[config.mk]
export PLATFORM = ihp-sg13g2
export DESIGN_NAME = mcu_control_unit
export DESIGN_NICKNAME = d
export VERILOG_FILES = /design/src/rtl/mcu_control_unit.sv
export SDC_FILE = /design/constraint.sdc
export NUM_CORES = 1
export LEC_CHECK = 0
export BUFFER_PORTS_ARGS = -buffer_cell sg13g2_buf_2
export CORE_UTILIZATION = 43
export DETAILED_ROUTE_END_ITERATION = 7
export SYNTH_ARGS = -nofsm -noshare
export SYNTH_HDL_FRONTEND = slang
export SYNTH_SLANG_ARGS = --single-unit
[constraint.sdc]
create_clock -name clk -period 1.5 [get_ports clk]
set_input_delay 0.3 -clock clk [delete_from_list [all_inputs] [get_ports clk]]
set_output_delay 0.3 -clock clk [all_outputs]
set_load 0.02 [all_outputs]
[src/rtl/mcu_control_unit.sv]
`default_nettype none
// ============================================================================
// Module   : mcu_control_unit
// Brief    : FETCH/DECODE/EXEC sequencer that drives the ALU port set and owns
//            the accumulator and status register. Optional macro:
//            CU_ILLEGAL_TRAP_EN (illegal opcodes trap to HALT, sticky flag).
// Revision : 1.0
// ============================================================================
module mcu_control_unit #(
    parameter int PC_W = 8
) (
    input  logic            clk,
    input  logic            rst_n,
    input  logic            start,
    output logic [PC_W-1:0] prog_addr,
    input  logic [15:0]     prog_data,
    output logic [7:0]      Operand1,
    output logic [7:0]      Operand2,
    output logic [3:0]      Mode,
    output logic            E,
    input  logic [7:0]      Out,
    input  logic [3:0]      CFlags,
    input  logic            Flags,
    output logic [7:0]      acc,
    output logic [3:0]      sr,
    output logic            flag,
    output logic            busy,
    output logic            halted,
    output logic            illegal
);

    localparam logic [3:0] C_OP_NOP  = 4'h0;
    localparam logic [3:0] C_OP_LDA  = 4'h1;
    localparam logic [3:0] C_OP_LDB  = 4'h2;
    localparam logic [3:0] C_OP_ALU  = 4'h3;
    localparam logic [3:0] C_OP_ALUI = 4'h4;
    localparam logic [3:0] C_OP_JMP  = 4'h5;
    localparam logic [3:0] C_OP_JC   = 4'h6;
    localparam logic [3:0] C_OP_HALT = 4'hF;

    typedef enum logic [2:0] {
        S_IDLE   = 3'd0,
        S_FETCH  = 3'd1,
        S_DECODE = 3'd2,
        S_EXEC   = 3'd3,
        S_HALT   = 3'd4
    } state_t;

    state_t          r_state;
    logic [PC_W-1:0] r_pc;
    logic [7:0]      r_b;
    // Instruction register keeps only the fields EXEC consumes.
    logic [3:0]      r_op;
    logic [1:0]      r_sel;
    logic [7:0]      r_imm;

    logic [3:0]      w_dec_op;
    logic            w_dec_alu;
    logic            w_jump;
    logic            w_trap;
    logic [PC_W-1:0] w_target;
    logic [PC_W-1:0] w_next_pc;

    assign w_dec_op  = prog_data[15:12];
    assign w_dec_alu = (w_dec_op == C_OP_ALU) || (w_dec_op == C_OP_ALUI);
    assign w_target  = PC_W'(r_imm);
    assign w_jump    = (r_op == C_OP_JMP) || ((r_op == C_OP_JC) && sr[r_sel]);
    // A taken jump replaces the increment already applied during FETCH.
    assign w_next_pc = w_jump ? w_target : r_pc;

`ifdef CU_ILLEGAL_TRAP_EN
    always_comb begin
        w_trap = 1'b1;
        case (r_op)
            C_OP_NOP, C_OP_LDA, C_OP_LDB, C_OP_ALU, C_OP_ALUI,
            C_OP_JMP, C_OP_JC, C_OP_HALT: w_trap = 1'b0;
            default:                      w_trap = 1'b1;
        endcase
    end

    always_ff @(posedge clk) begin
        if (!rst_n) begin
            illegal <= 1'b0;
        end else if ((r_state == S_EXEC) && w_trap) begin
            illegal <= 1'b1;
        end
    end
`else
    assign w_trap  = 1'b0;
    assign illegal = 1'b0;
`endif

    always_ff @(posedge clk) begin
        if (!rst_n) begin
            r_state   <= S_IDLE;
            r_pc      <= '0;
            r_b       <= 8'h00;
            r_op      <= 4'h0;
            r_sel     <= 2'b00;
            r_imm     <= 8'h00;
            prog_addr <= '0;
            Operand1  <= 8'h00;
            Operand2  <= 8'h00;
            Mode      <= 4'h0;
            E         <= 1'b0;
            acc       <= 8'h00;
            sr        <= 4'h0;
            flag      <= 1'b0;
            busy      <= 1'b0;
            halted    <= 1'b0;
        end else begin
            case (r_state)
                S_IDLE: begin
                    if (start) begin
                        prog_addr <= r_pc;
                        busy      <= 1'b1;
                        r_state   <= S_FETCH;
                    end
                end
                S_FETCH: begin
                    r_pc    <= r_pc + PC_W'(1);
                    r_state <= S_DECODE;
                end
                S_DECODE: begin
                    r_op  <= w_dec_op;
                    r_sel <= prog_data[9:8];
                    r_imm <= prog_data[7:0];
                    E     <= w_dec_alu;
                    if (w_dec_alu) begin
                        Operand1 <= acc;
                        Operand2 <= (w_dec_op == C_OP_ALUI) ? prog_data[7:0] : r_b;
                        Mode     <= prog_data[11:8];
                    end
                    r_state <= S_EXEC;
                end
                S_EXEC: begin
                    E        <= 1'b0;
                    Operand1 <= 8'h00;
                    Operand2 <= 8'h00;
                    Mode     <= 4'h0;
                    case (r_op)
                        C_OP_LDA: acc <= r_imm;
                        C_OP_LDB: r_b <= r_imm;
                        C_OP_ALU, C_OP_ALUI: begin
                            acc  <= Out;
                            sr   <= CFlags;
                            flag <= Flags;
                        end
                        default: ;
                    endcase
                    if ((r_op == C_OP_HALT) || w_trap) begin
                        busy    <= 1'b0;
                        halted  <= 1'b1;
                        r_state <= S_HALT;
                    end else begin
                        r_pc      <= w_next_pc;
                        prog_addr <= w_next_pc;
                        r_state   <= S_FETCH;
                    end
                end
                S_HALT: begin
                    if (start) begin
                        r_pc      <= '0;
                        prog_addr <= '0;
                        busy      <= 1'b1;
                        halted    <= 1'b0;
                        r_state   <= S_FETCH;
                    end
                end
                default: r_state <= S_IDLE;
            endcase
        end
    end

endmodule
`default_nettype wire

# After elaboration in Yosys (flattened, before gate mapping)
# Index checks and enable logic that the tools add are counted.
[totals] regBits=77 out_inout_bits=45 wordCells=83
[classes] add_sub_neg=1 order_cmp=1 eq_ne=19 n_mux=26 reduce_logical=20
[op_table] cell="$mux 8" n=7
[op_table] cell="$pmux 8 s2" n=3
[op_table] cell="$pmux 8 s3" n=2
[op_table] cell="$eq 4x3->1 const B" n=4
[op_table] cell="$eq 4x2->1 const B" n=3
[op_table] cell="$pmux 3 s4" n=1
[op_table] cell="$ne 2x2->1 const B" n=5
[op_table] cell="$reduce_and 3->1" n=3
[op_table] cell="$add 8x1->8 const B" n=1
[op_table] cell="$pmux 4 s2" n=1
[op_table] cell="$reduce_and 2->1" n=4
[op_table] cell="$reduce_bool 2->1" n=4
[op_table] cell="$eq 3x2->1 const B" n=2
[op_table] cell="$mux 3" n=2
[op_table] cell="$pmux 1 s2" n=3
[op_table] cell="$reduce_bool 3->1" n=2
[op_table] cell="$mux 1" n=5
[op_table] cell="$eq 4x1->1 const B" n=1
[op_table] cell="$eq 4x4->1 const B" n=1
[op_table] cell="$mux 4" n=1
[op_table] cell="$reduce_and 4->1" n=1
[op_table] cell="$reduce_or 2->1" n=2
[op_table] cell="$eq 3x1->1 const B" n=1
[op_table] cell="$eq 3x3->1 const B" n=1
[op_table] cell="other kinds (6)" n=7

# Logic depth before layout (Yosys ltp)
# Gate-level depths: netlist (run 1).
[logic_depth] depth_word=7 depth_mapped=10

# Worst setup path after synthesis (run 1)
# Ideal clock, no wire load.
[synth_timing] path_kind="register to register" startpoint="register sr[0]" endpoint="register prog_addr[6]" setup_time_ps=120 arrival_ps=988 setup_slack_ps=392 path_stages_with_launch=8 n_path_buf=1 cell_sequence="dfrbpq_1 -> mux2_1 -> nor3_1 -> nor4_1 -> buf_2 -> mux2_1 -> a22oi_1 -> nor2_1"
[synth_between] elab_chain_len=7
[synth_rtl] item="from (decl)" line_no="25" text="output logic [3:0] sr,"
[synth_rtl] item="from (signal assigned)" line_no="146" text="sr <= CFlags;"
[synth_rtl] item="$bmux 1 s2" line_no="67" text="assign w_jump = (r_op == C_OP_JMP) || ((r_op == C_OP_JC) && sr[r_sel]);"
[synth_rtl] item="$mux 1 (not written as such)" line_no="67"
[synth_rtl] item="$logic_and 1x1->1" line_no="67"
[synth_rtl] item="$logic_or 1x1->1" line_no="67"
[synth_rtl] item="$mux 8" line_no="69" text="assign w_next_pc = w_jump ? w_target : r_pc;"
[synth_rtl] item="$mux 8" line_no="151" text="if ((r_op == C_OP_HALT) || w_trap) begin"
[synth_rtl] item="$pmux 8 s3" line_no="112" text="case (r_state)"
[synth_rtl] item="to (signal assigned)" line_no="115" text="prog_addr <= r_pc;"
[synth_rtl] item="to (signal assigned)" line_no="157" text="prog_addr <= w_next_pc;"
[synth_rtl] item="to (decl)" line_no="15" text="output logic [PC_W-1:0] prog_addr,"
# No other way between the ends. The select of a mux whose other input is x is not followed.
# A chain may end at the register's enable or synchronous reset.

# Worst setup path after layout (run 1)
[layout_timing] startpoint="register r_sel[1]" endpoint="register prog_addr[6]"
[layout_between] elab_chain_len=7
[layout_rtl] item="from (decl)" line_no="54" text="logic [1:0] r_sel;"
[layout_rtl] item="from (signal assigned)" line_no="126" text="r_sel <= prog_data[9:8];"
[layout_rtl] item="$bmux 1 s2" line_no="67"
[layout_rtl] item="$mux 1 (not written as such)" line_no="67"
[layout_rtl] item="$logic_and 1x1->1" line_no="67"
[layout_rtl] item="$logic_or 1x1->1" line_no="67"
[layout_rtl] item="$mux 8" line_no="69"
[layout_rtl] item="$mux 8" line_no="151"
[layout_rtl] item="$pmux 8 s3" line_no="112"
# No other way between the ends. The select of a mux whose other input is x is not followed.

==> results of run 1 <==
## cells in the final DEF, fill, tap and decap left out, drive strengths merged
cell,n
buf,136
dfrbpq,77
tiehi,77
a21oi,69
nand2,66
o21ai,41
nor2,30
mux2,27
nand3,20
nand2b,19
nor3,18
nor2b,15
inv,8
a22oi,7
and2,5
nand4,3
nand3b,2
and3,2
xnor2,2
and4,2
nor4,1
or3,1
a221oi,1
a21o,1
tielo,1
## routing by layer
layer	vias to the layer above	wire length [um]	GRT usage (%)
Metal3	67	6360	11.1
Metal1	1895	-	-
Metal2	1581	8330	20.1
Metal4	0	332	0
Metal5	-	0	0
## flip-flops by register name, indices dropped and copies added (netlist names), 2 cells and up
register   cells
prog_addr      8
r_state        3
r_pc           8
r_sel          2
r_op           4
r_imm          8
r_b            8
Operand2       8
Operand1       8
acc            8
Mode           4
sr             4
## worst max-delay path, cell delays in order, from the launching register on
cell	delay, ns
dfrbpq_1	0.21
mux2_1	0.16
nor3_1	0.05
nor4_1	0.14
buf_1	0.26
mux2_1	0.24
a22oi_1	0.12
nor2_1	0.06
## stage by stage
step                      power, mW  instance area [um^2]  util, %  setup WS [ns]  hold slack, ns
after CTS                      5.21                  9000     53.2          0.160           0.129
after global routing           5.40                  9000     53.2         0.0239           0.117
after detailed placement       3.85                  8590     50.8          0.168           0.297
after floorplan                3.67                  8030        -          0.392           0.283
after global placement         3.83                  8590     50.8          0.139           0.289
final                          5.18                  9000     53.2          0.141           0.144
## kinds of logic (layout without fill, tap and decap cells)
| kind of cell | count (synthesis) | after routing | share of synthesized area, % |
|---|---|---|---|
| simple gates | 184 | 184 | 21.2 |
| flops | 77 | 77 | 50.4 |
| other cells | 2 | 78 | 0.194 |
| compound gates | 119 | 119 | 14.7 |
| xor+xnor | 2 | 2 | 0.388 |
| buf+inv | 48 | 144 | 6.52 |
| mux | 27 | 27 | 6.55 |
## path summary, 6_finish.rpt
check | from | end | cells after the start | slack, ns
min | prog_data[11] | Mode[3]$_SDFFE_PN0P_ | 3 | 0.14
min reg2reg | r_b[6]$_SDFFE_PN0P_ | r_b[6]$_SDFFE_PN0P_ | 2 | 0.30
max | r_sel[1]$_SDFFE_PN0P_ | prog_addr[6]$_SDFFE_PN0P_ | 7 | 0.14
max reg2reg | r_sel[1]$_SDFFE_PN0P_ | prog_addr[6]$_SDFFE_PN0P_ | 7 | 0.14
## where the power goes
part / internal (mW) / switching [mW] / total, mW
Clock: 0.808 / 0.543 / 1.35
Sequential: 2.99 / 0.105 / 3.09
Combinational: 0.279 / 0.452 / 0.732
Total: 4.08 / 1.10 / 5.18
## layout make-up
class	count	area (um^2)	area share, %
Tie cell	78	566	6.29
Sequential cell	77	3770	41.9
Timing Repair Buffer	119	1020	11.3
Clock inverter	3	16.3	0.181
Clock buffer	17	392	4.36
Inverter	5	27.2	0.302
Multi-Input combinational cell	332	3210	35.6
==> flow_summary.ini, run 1 <==
[cts]
cts_max_level = 4
ctsResizeCount = 0
clk_latency_ns = 0.33
cts_tree = done
cts_buffer_depth = 2
cts_made_buffers = 17
root_buffer = buf_4
clk_pin_slew_worst_paths_ns = 0.03
clock_sinks = 77
postCtsHoldBufs = 0
postCtsSetupBuffers = 0

[detailed_routing]
via_per_inst = 5.61
num_vias = 3543
initialDrtViolationCount = 178
firstDrtPassIters = 4
ant_nets = 0
wl_mm = 15.0
drc = 0
wl_per_cell_um = 23.8

[setup_path]
worstSetupPathType = reg2reg
cp.required_ns = 1.71
path_max_fanout = 8
startpoint_type = register
cp-end-kind = register
arrival_ns = 1.57

[timing]
finClkSkew_ns = 0.00448
worstMarginPinSlew_ns = 0.272
grt_setup_unrepaired = no
slew_headroom_pct = 89.2
fmax_mhz = 736
drv_fanout = 1
fin_crit_ns = 1.36
setup_violations = 0
setup_tns_ns = 0
hold_viol_final = 0
slew_violations = 0
finalCritPeriodShare_pct = 90.6

[grt]
antenna_found_initial = 0
grt_max_degree = 17
grt_pass1_wl_mm = 24.1
grt_pass1_vias = 3661
track_usage_pct = 7.54
grt-ovfl-total = 0

[placement]
port_buffers = 75
detailed_place_hpwl_mm = 12.0
dp.cells = 611
gp_congestion = 0.498

[floorplan]
core_area_mm2 = 0.0169
initial_core_util_pct = 44.3
nWellTaps = 0
chipWidth_um = 167
fp.dieH_um = 167
num_io_pins = 77
die-area_mm2 = 0.0279
num_rows = 34

[synthesis]
synth-main-ff-cell = dfrbpq_1
synth_area_mm2 = 0.00748
syn_inst = 459
synth.largest_area_cell = dfrbpq_1
synth_common_cells = dfrbpq_1 (77), a21oi_1 (69), nand2_1 (62)
syn-mean-instance-area_um2 = 16.3
synth.most_common_cell = dfrbpq_1
synthTopCellsByArea = dfrbpq_1 (50%), a21oi_1 (8.4%), mux2_1 (6.5%)
synth.top_cell.area_share_pct = 50.4
ys.warnings.count = 1
netlist-cell-type-count = 32
ys_seq_area_share_pct = 50.4
ys_seq_elements = 77

[status]
status = finished with violations
violations = max-fanout violations

[finish]
fill_cells = 984
fin_cells = 631
layout-drive-gt1-share_pct = 17.4
area_growth_pct = 20.3
nets = 662
diodes = 0

[power]
p_leak_nw = 531
p_per_area_mw_per_mm2 = 575
vdd_drop_max_mv = 6.75

[hold_path]
min_path_type = in2reg

[flow_run]
maxCapViolCount = 0
(Power assumes the default switching activity.)
==> run 2, diff against run 1 <==
- RECOVER_POWER: unset -> 100
==> flow_summary.ini, run 2 (synthesis results as in run 1) <==
[status]
status = finished with violations
violations = max-fanout violations

[floorplan]
initial_core_util_pct = 44.3
die-area_mm2 = 0.0279
num_io_pins = 77
chipWidth_um = 167
core_area_mm2 = 0.0169
fp.dieH_um = 167
nWellTaps = 0
num_rows = 34

[cts]
postCtsSetupBuffers = 0
root_buffer = buf_4
cts_tree = done
ctsResizeCount = 0
cts_buffer_depth = 2
clock_sinks = 77
clk_pin_slew_worst_paths_ns = 0.03
cts_max_level = 4
cts_made_buffers = 17
postCtsHoldBufs = 0
clk_latency_ns = 0.33

[placement]
detailed_place_hpwl_mm = 12.0
preCtsSetupSlack_ns = 0.168
gp_congestion = 0.498
dp.cells = 611
port_buffers = 75

[detailed_routing]
initialDrtViolationCount = 190
firstDrtPassIters = 4
drc = 0
num_vias = 3545
wl_mm = 15.0
wl_per_cell_um = 23.8
routedLengthmetal2_mm = 8.48
wl_metal4_um = 162
metal3_length_mm = 6.39
ant_nets = 0
via_per_inst = 5.62

[setup_path]
crit_chain = mux2_1 > nor3_1 > nor4_1 > buf_1 > mux2_1 > a22oi_1 > nor2_1
timing.rr.end = prog_addr[6]$_SDFFE_PN0P_
cpPeakStageDelay_ns = 0.26
r2r_start = r_sel[1]$_SDFFE_PN0P_
setup.worst_path.start = r_sel[1]$_SDFFE_PN0P_
cp-end-kind = register
critPathSlowestCell = buf_1
reg2reg_depth = 7
startpoint_type = register
cp-endpoint = prog_addr[6]$_SDFFE_PN0P_
cp.required_ns = 1.71
r2r_slack_ns = 0.15
cpMostUsedCell = mux2_1
path_max_fanout = 8
arrival_ns = 1.56
worstSetupPathType = reg2reg

[timing]
drv_fanout = 1
worst_slack_ns = 0.152
fin_crit_ns = 1.35
setup_violations = 0
setup_tns_ns = 0
worstMarginPinSlew_ns = 0.273
grt_setup_unrepaired = no
slew_headroom_pct = 89.1
hold_viol_final = 0
finClkSkew_ns = 0.00406
finalCritPeriodShare_pct = 89.9
fmax_mhz = 742
slew_violations = 0

[flow_run]
maxCapViolCount = 0

[power]
p_leak_nw = 532
power_frac_comb_pct = 13.8
seqPwrFrac_pct = 59.9
intPower_mw = 4.06
p_per_area_mw_per_mm2 = 580
switching_share_pct = 21.4
p_sw_mw = 1.10
power.total_mw = 5.16
vdd_drop_max_mv = 6.76
p_clk_share_pct = 26.3

[grt]
grt_max_degree = 17
grt_pass1_vias = 3661
antenna_found_initial = 0
track_usage_pct = 7.54
grt-ovfl-total = 0
grt_pass1_wl_mm = 24.1

[finish]
fin_cells = 631
area_growth_pct = 19.0
mostFrequentLayoutCells = buf_1 (85), dfrbpq_1 (77), tiehi (77), a21oi_1 (69), nand2_1 (62)
fill_cells = 1000
final_common_cell = buf_1
diodes = 0
final_util_pct = 52.7
layout-drive-gt1-share_pct = 9.51
nets = 662

[hold_path]
min_path_type = in2reg
## run 2: metrics by stage
| step | cell area (um^2) | hold slack, ns |
|---|---|---|
| global route | 8900 | 0.117 |
| detailed placement | 8590 | 0.297 |
| floorplan | 8030 | 0.283 |
| global placement | 8590 | 0.289 |
| finish | 8900 | 0.142 |
| CTS | 9000 | 0.129 |
## run 2: final cells by class
cell class	count	area, um^2	share of cell area (%)
Timing Repair Buffer	119	931	10.5
Clock inverter	3	16.3	0.183
Tie cell	78	566	6.36
Clock buffer	17	392	4.40
Sequential cell	77	3770	42.4
Inverter	5	27.2	0.306
Multi-Input combinational cell	332	3200	35.9
## run 2: power by group through the flow
stage          combinational (mW)  sequential [mW]  clock, mW
2_1_floorplan               0.566             3.11          0
3_3_place_gp                0.715             3.12          0
3_5_place_dp                0.725             3.13          0
4_1_cts                     0.729             3.10       1.38
5_1_grt                     0.799             3.11       1.47
6_report                    0.715             3.09       1.36
## run 2: worst min path at each step
| stage | from | to | slack [ns] | cells after the start |
|---|---|---|---|---|
| finish | Flags | flag$_SDFFE_PN0P_ | 0.14 | 3 |
| global route | Flags | flag$_SDFFE_PN0P_ | 0.12 | 3 |
| CTS | Flags | flag$_SDFFE_PN0P_ | 0.13 | 3 |
| detailed placement | halted$_SDFFE_PN0P_ | halted$_SDFFE_PN0P_ | 0.30 | 2 |
| global placement | Operand1[4]$_SDFFE_PN0P_ | Operand1[4]$_SDFFE_PN0P_ | 0.29 | 2 |
| floorplan | r_b[7]$_SDFFE_PN0P_ | r_b[7]$_SDFFE_PN0P_ | 0.28 | 2 |
## run 2: per-layer routing
layer / share of wire, % / track usage [%]
Metal5: 0 / 0
Metal4: 1.1 / 0
Metal3: 43 / 11.1
Metal2: 56 / 20.1
## run 2: worst max-delay path, delay by kind of cell, from the launching register on
family	cells	cell delay [ns]
buffers and inverters	1	0.26
and+or+nand+nor	3	0.25
DFF	1	0.21
AOI/OAI and AO/OA	1	0.12
muxes	2	0.41
==> run 3, diff against run 2 <==
- PLACE_DENSITY: unset -> 0.66
==> flow_summary.ini, run 3 (synthesis results as in run 1) <==
[detailed_routing]
drc = 0
wl_metal4_um = 200
routedLengthmetal2_mm = 8.37
firstDrtPassIters = 4
ant_nets = 0
wl_mm = 15.0
initialDrtViolationCount = 238
wl_per_cell_um = 24.0
num_vias = 3519
via_per_inst = 5.60
metal3_length_mm = 6.48

[power]
seqPwrFrac_pct = 60.1
intPower_mw = 4.06
p_sw_mw = 1.10
power_frac_comb_pct = 13.9
vdd_drop_max_mv = 10.2
switching_share_pct = 21.3
p_per_area_mw_per_mm2 = 580
p_leak_nw = 529
p_clk_share_pct = 26.1

[timing]
fin_crit_ns = 1.33
hold_viol_final = 0
slew_violations = 0
finClkSkew_ns = 0.00970
slew_headroom_pct = 86.0
grt_setup_unrepaired = no
setup_tns_ns = 0
finalCritPeriodShare_pct = 88.9
drv_fanout = 1
worstMarginPinSlew_ns = 0.351
setup_violations = 0
fmax_mhz = 750

[floorplan]
die-area_mm2 = 0.0279
fp.dieH_um = 167
num_rows = 34
num_io_pins = 77
core_area_mm2 = 0.0169
nWellTaps = 0
initial_core_util_pct = 44.3
chipWidth_um = 167

[finish]
final_util_pct = 52.6
diodes = 0
final_area_mm2 = 0.00889
final_common_cell = buf_1
area_growth_pct = 18.8
fill_cells = 1008
multi_input_area_mm2 = 0.00321
layout-drive-gt1-share_pct = 10.0
seq_area_mm2 = 0.00377
mostFrequentLayoutCells = buf_1 (81), dfrbpq_1 (77), tiehi (77), a21oi_1 (69), nand2_1 (62)
nets = 659

[setup_path]
startpoint_type = register
cp.required_ns = 1.71
cp-end-kind = register
path_max_fanout = 8
worstSetupPathType = reg2reg
arrival_ns = 1.55

[hold_path]
min_path_type = in2reg

[grt]
grt_max_degree = 17
antenna_found_initial = 0
track_usage_pct = 7.48
grt-ovfl-total = 0
grt_pass1_vias = 3560
grt_pass1_wl_mm = 23.7

[placement]
placed_area_mm2 = 0.00856
gp_congestion = 0.494
port_buffers = 75
detailed_place_hpwl_mm = 11.9

[cts]
clk_latency_ns = 0.34
postCtsHoldBufs = 0
cts_buffer_depth = 2
postCtsSetupBuffers = 0
clock_sinks = 77
cts_tree = done
root_buffer = buf_4
clk_pin_slew_worst_paths_ns = 0.03
cts_made_buffers = 17
cts_max_level = 4

[flow_run]
maxCapViolCount = 0

[status]
status = finished with violations
violations = max-fanout violations
[run 3: cell count changes in the layout (fill, tap and decap cells not counted)]
cell	before	now
buf_1	85	81
buf_4	2	1
nor3_2	3	4
nor3_1	15	14
nor2_1	29	28
nor2_2	1	2
buf_2	33	35
[run 3: critical path, stage by stage (launching register included)]
cell and delay (ns):
dfrbpq_1 0.21, mux2_1 0.16, nor3_1 0.04, nor4_1 0.22, buf_2 0.21, mux2_1 0.21
a22oi_1 0.11, nor2_1 0.06
[run 3: worst paths after layout]
path                       startpoint                         to  depth (start not counted)  slack (ns)
min                     prog_data[10]       Mode[2]$_SDFFE_PN0P_                          3        0.14
min reg2reg  Operand1[7]$_SDFFE_PN0P_   Operand1[7]$_SDFFE_PN0P_                          2        0.30
max reg2reg     r_sel[1]$_SDFFE_PN0P_  prog_addr[6]$_SDFFE_PN0P_                          7        0.17
max             r_sel[1]$_SDFFE_PN0P_  prog_addr[6]$_SDFFE_PN0P_                          7        0.17
[run 3: routing by layer]
metal   global-route usage, %  vias up  part of all wire [%]
Metal2                   19.9     1585                    56
Metal3                   11.1       43                    43
Metal5                      0        -                     0
Metal4                      0        0                   1.3
Metal1                      -     1891                     -
[run 3: timing repair]
action                                  4_1_cts  5_1_grt
endpoints found under the hold margin         0        0
endpoints found under the setup margin        0        2
gates resized for setup                       0        1
[run 3: per-stage QoR]
| stage | setup slack [ns] | hold WS, ns | std cells | total power, mW |
|---|---|---|---|---|
| final | 0.166 | 0.138 | 628 | 5.16 |
| after global routing | 0.0482 | 0.0926 | 628 | 5.37 |
| after CTS | 0.0793 | 0.116 | 628 | 5.21 |
| after detailed placement | 0.0910 | 0.294 | 608 | 3.85 |
| after global placement | 0.0971 | 0.289 | 608 | 3.83 |
| after floorplan | 0.392 | 0.283 | 535 | 3.67 |
[run 3: power groups by stage]
stage / sequential, mW / combinational, mW / clock [mW]
global route: 3.11 / 0.793 / 1.47
detailed placement: 3.13 / 0.724 / 0
finish: 3.10 / 0.714 / 1.35
floorplan: 3.11 / 0.566 / 0
CTS: 3.10 / 0.727 / 1.39
global placement: 3.12 / 0.711 / 0
[run 3: area by class of cell]
cell class / count / area share (%)
Clock buffer: 17 / 4.41
Clock inverter: 3 / 0.184
Timing Repair Buffer: 116 / 10.2
Tie cell: 78 / 6.37
Sequential cell: 77 / 42.5
Inverter: 5 / 0.306
Multi-Input combinational cell: 332 / 36.1
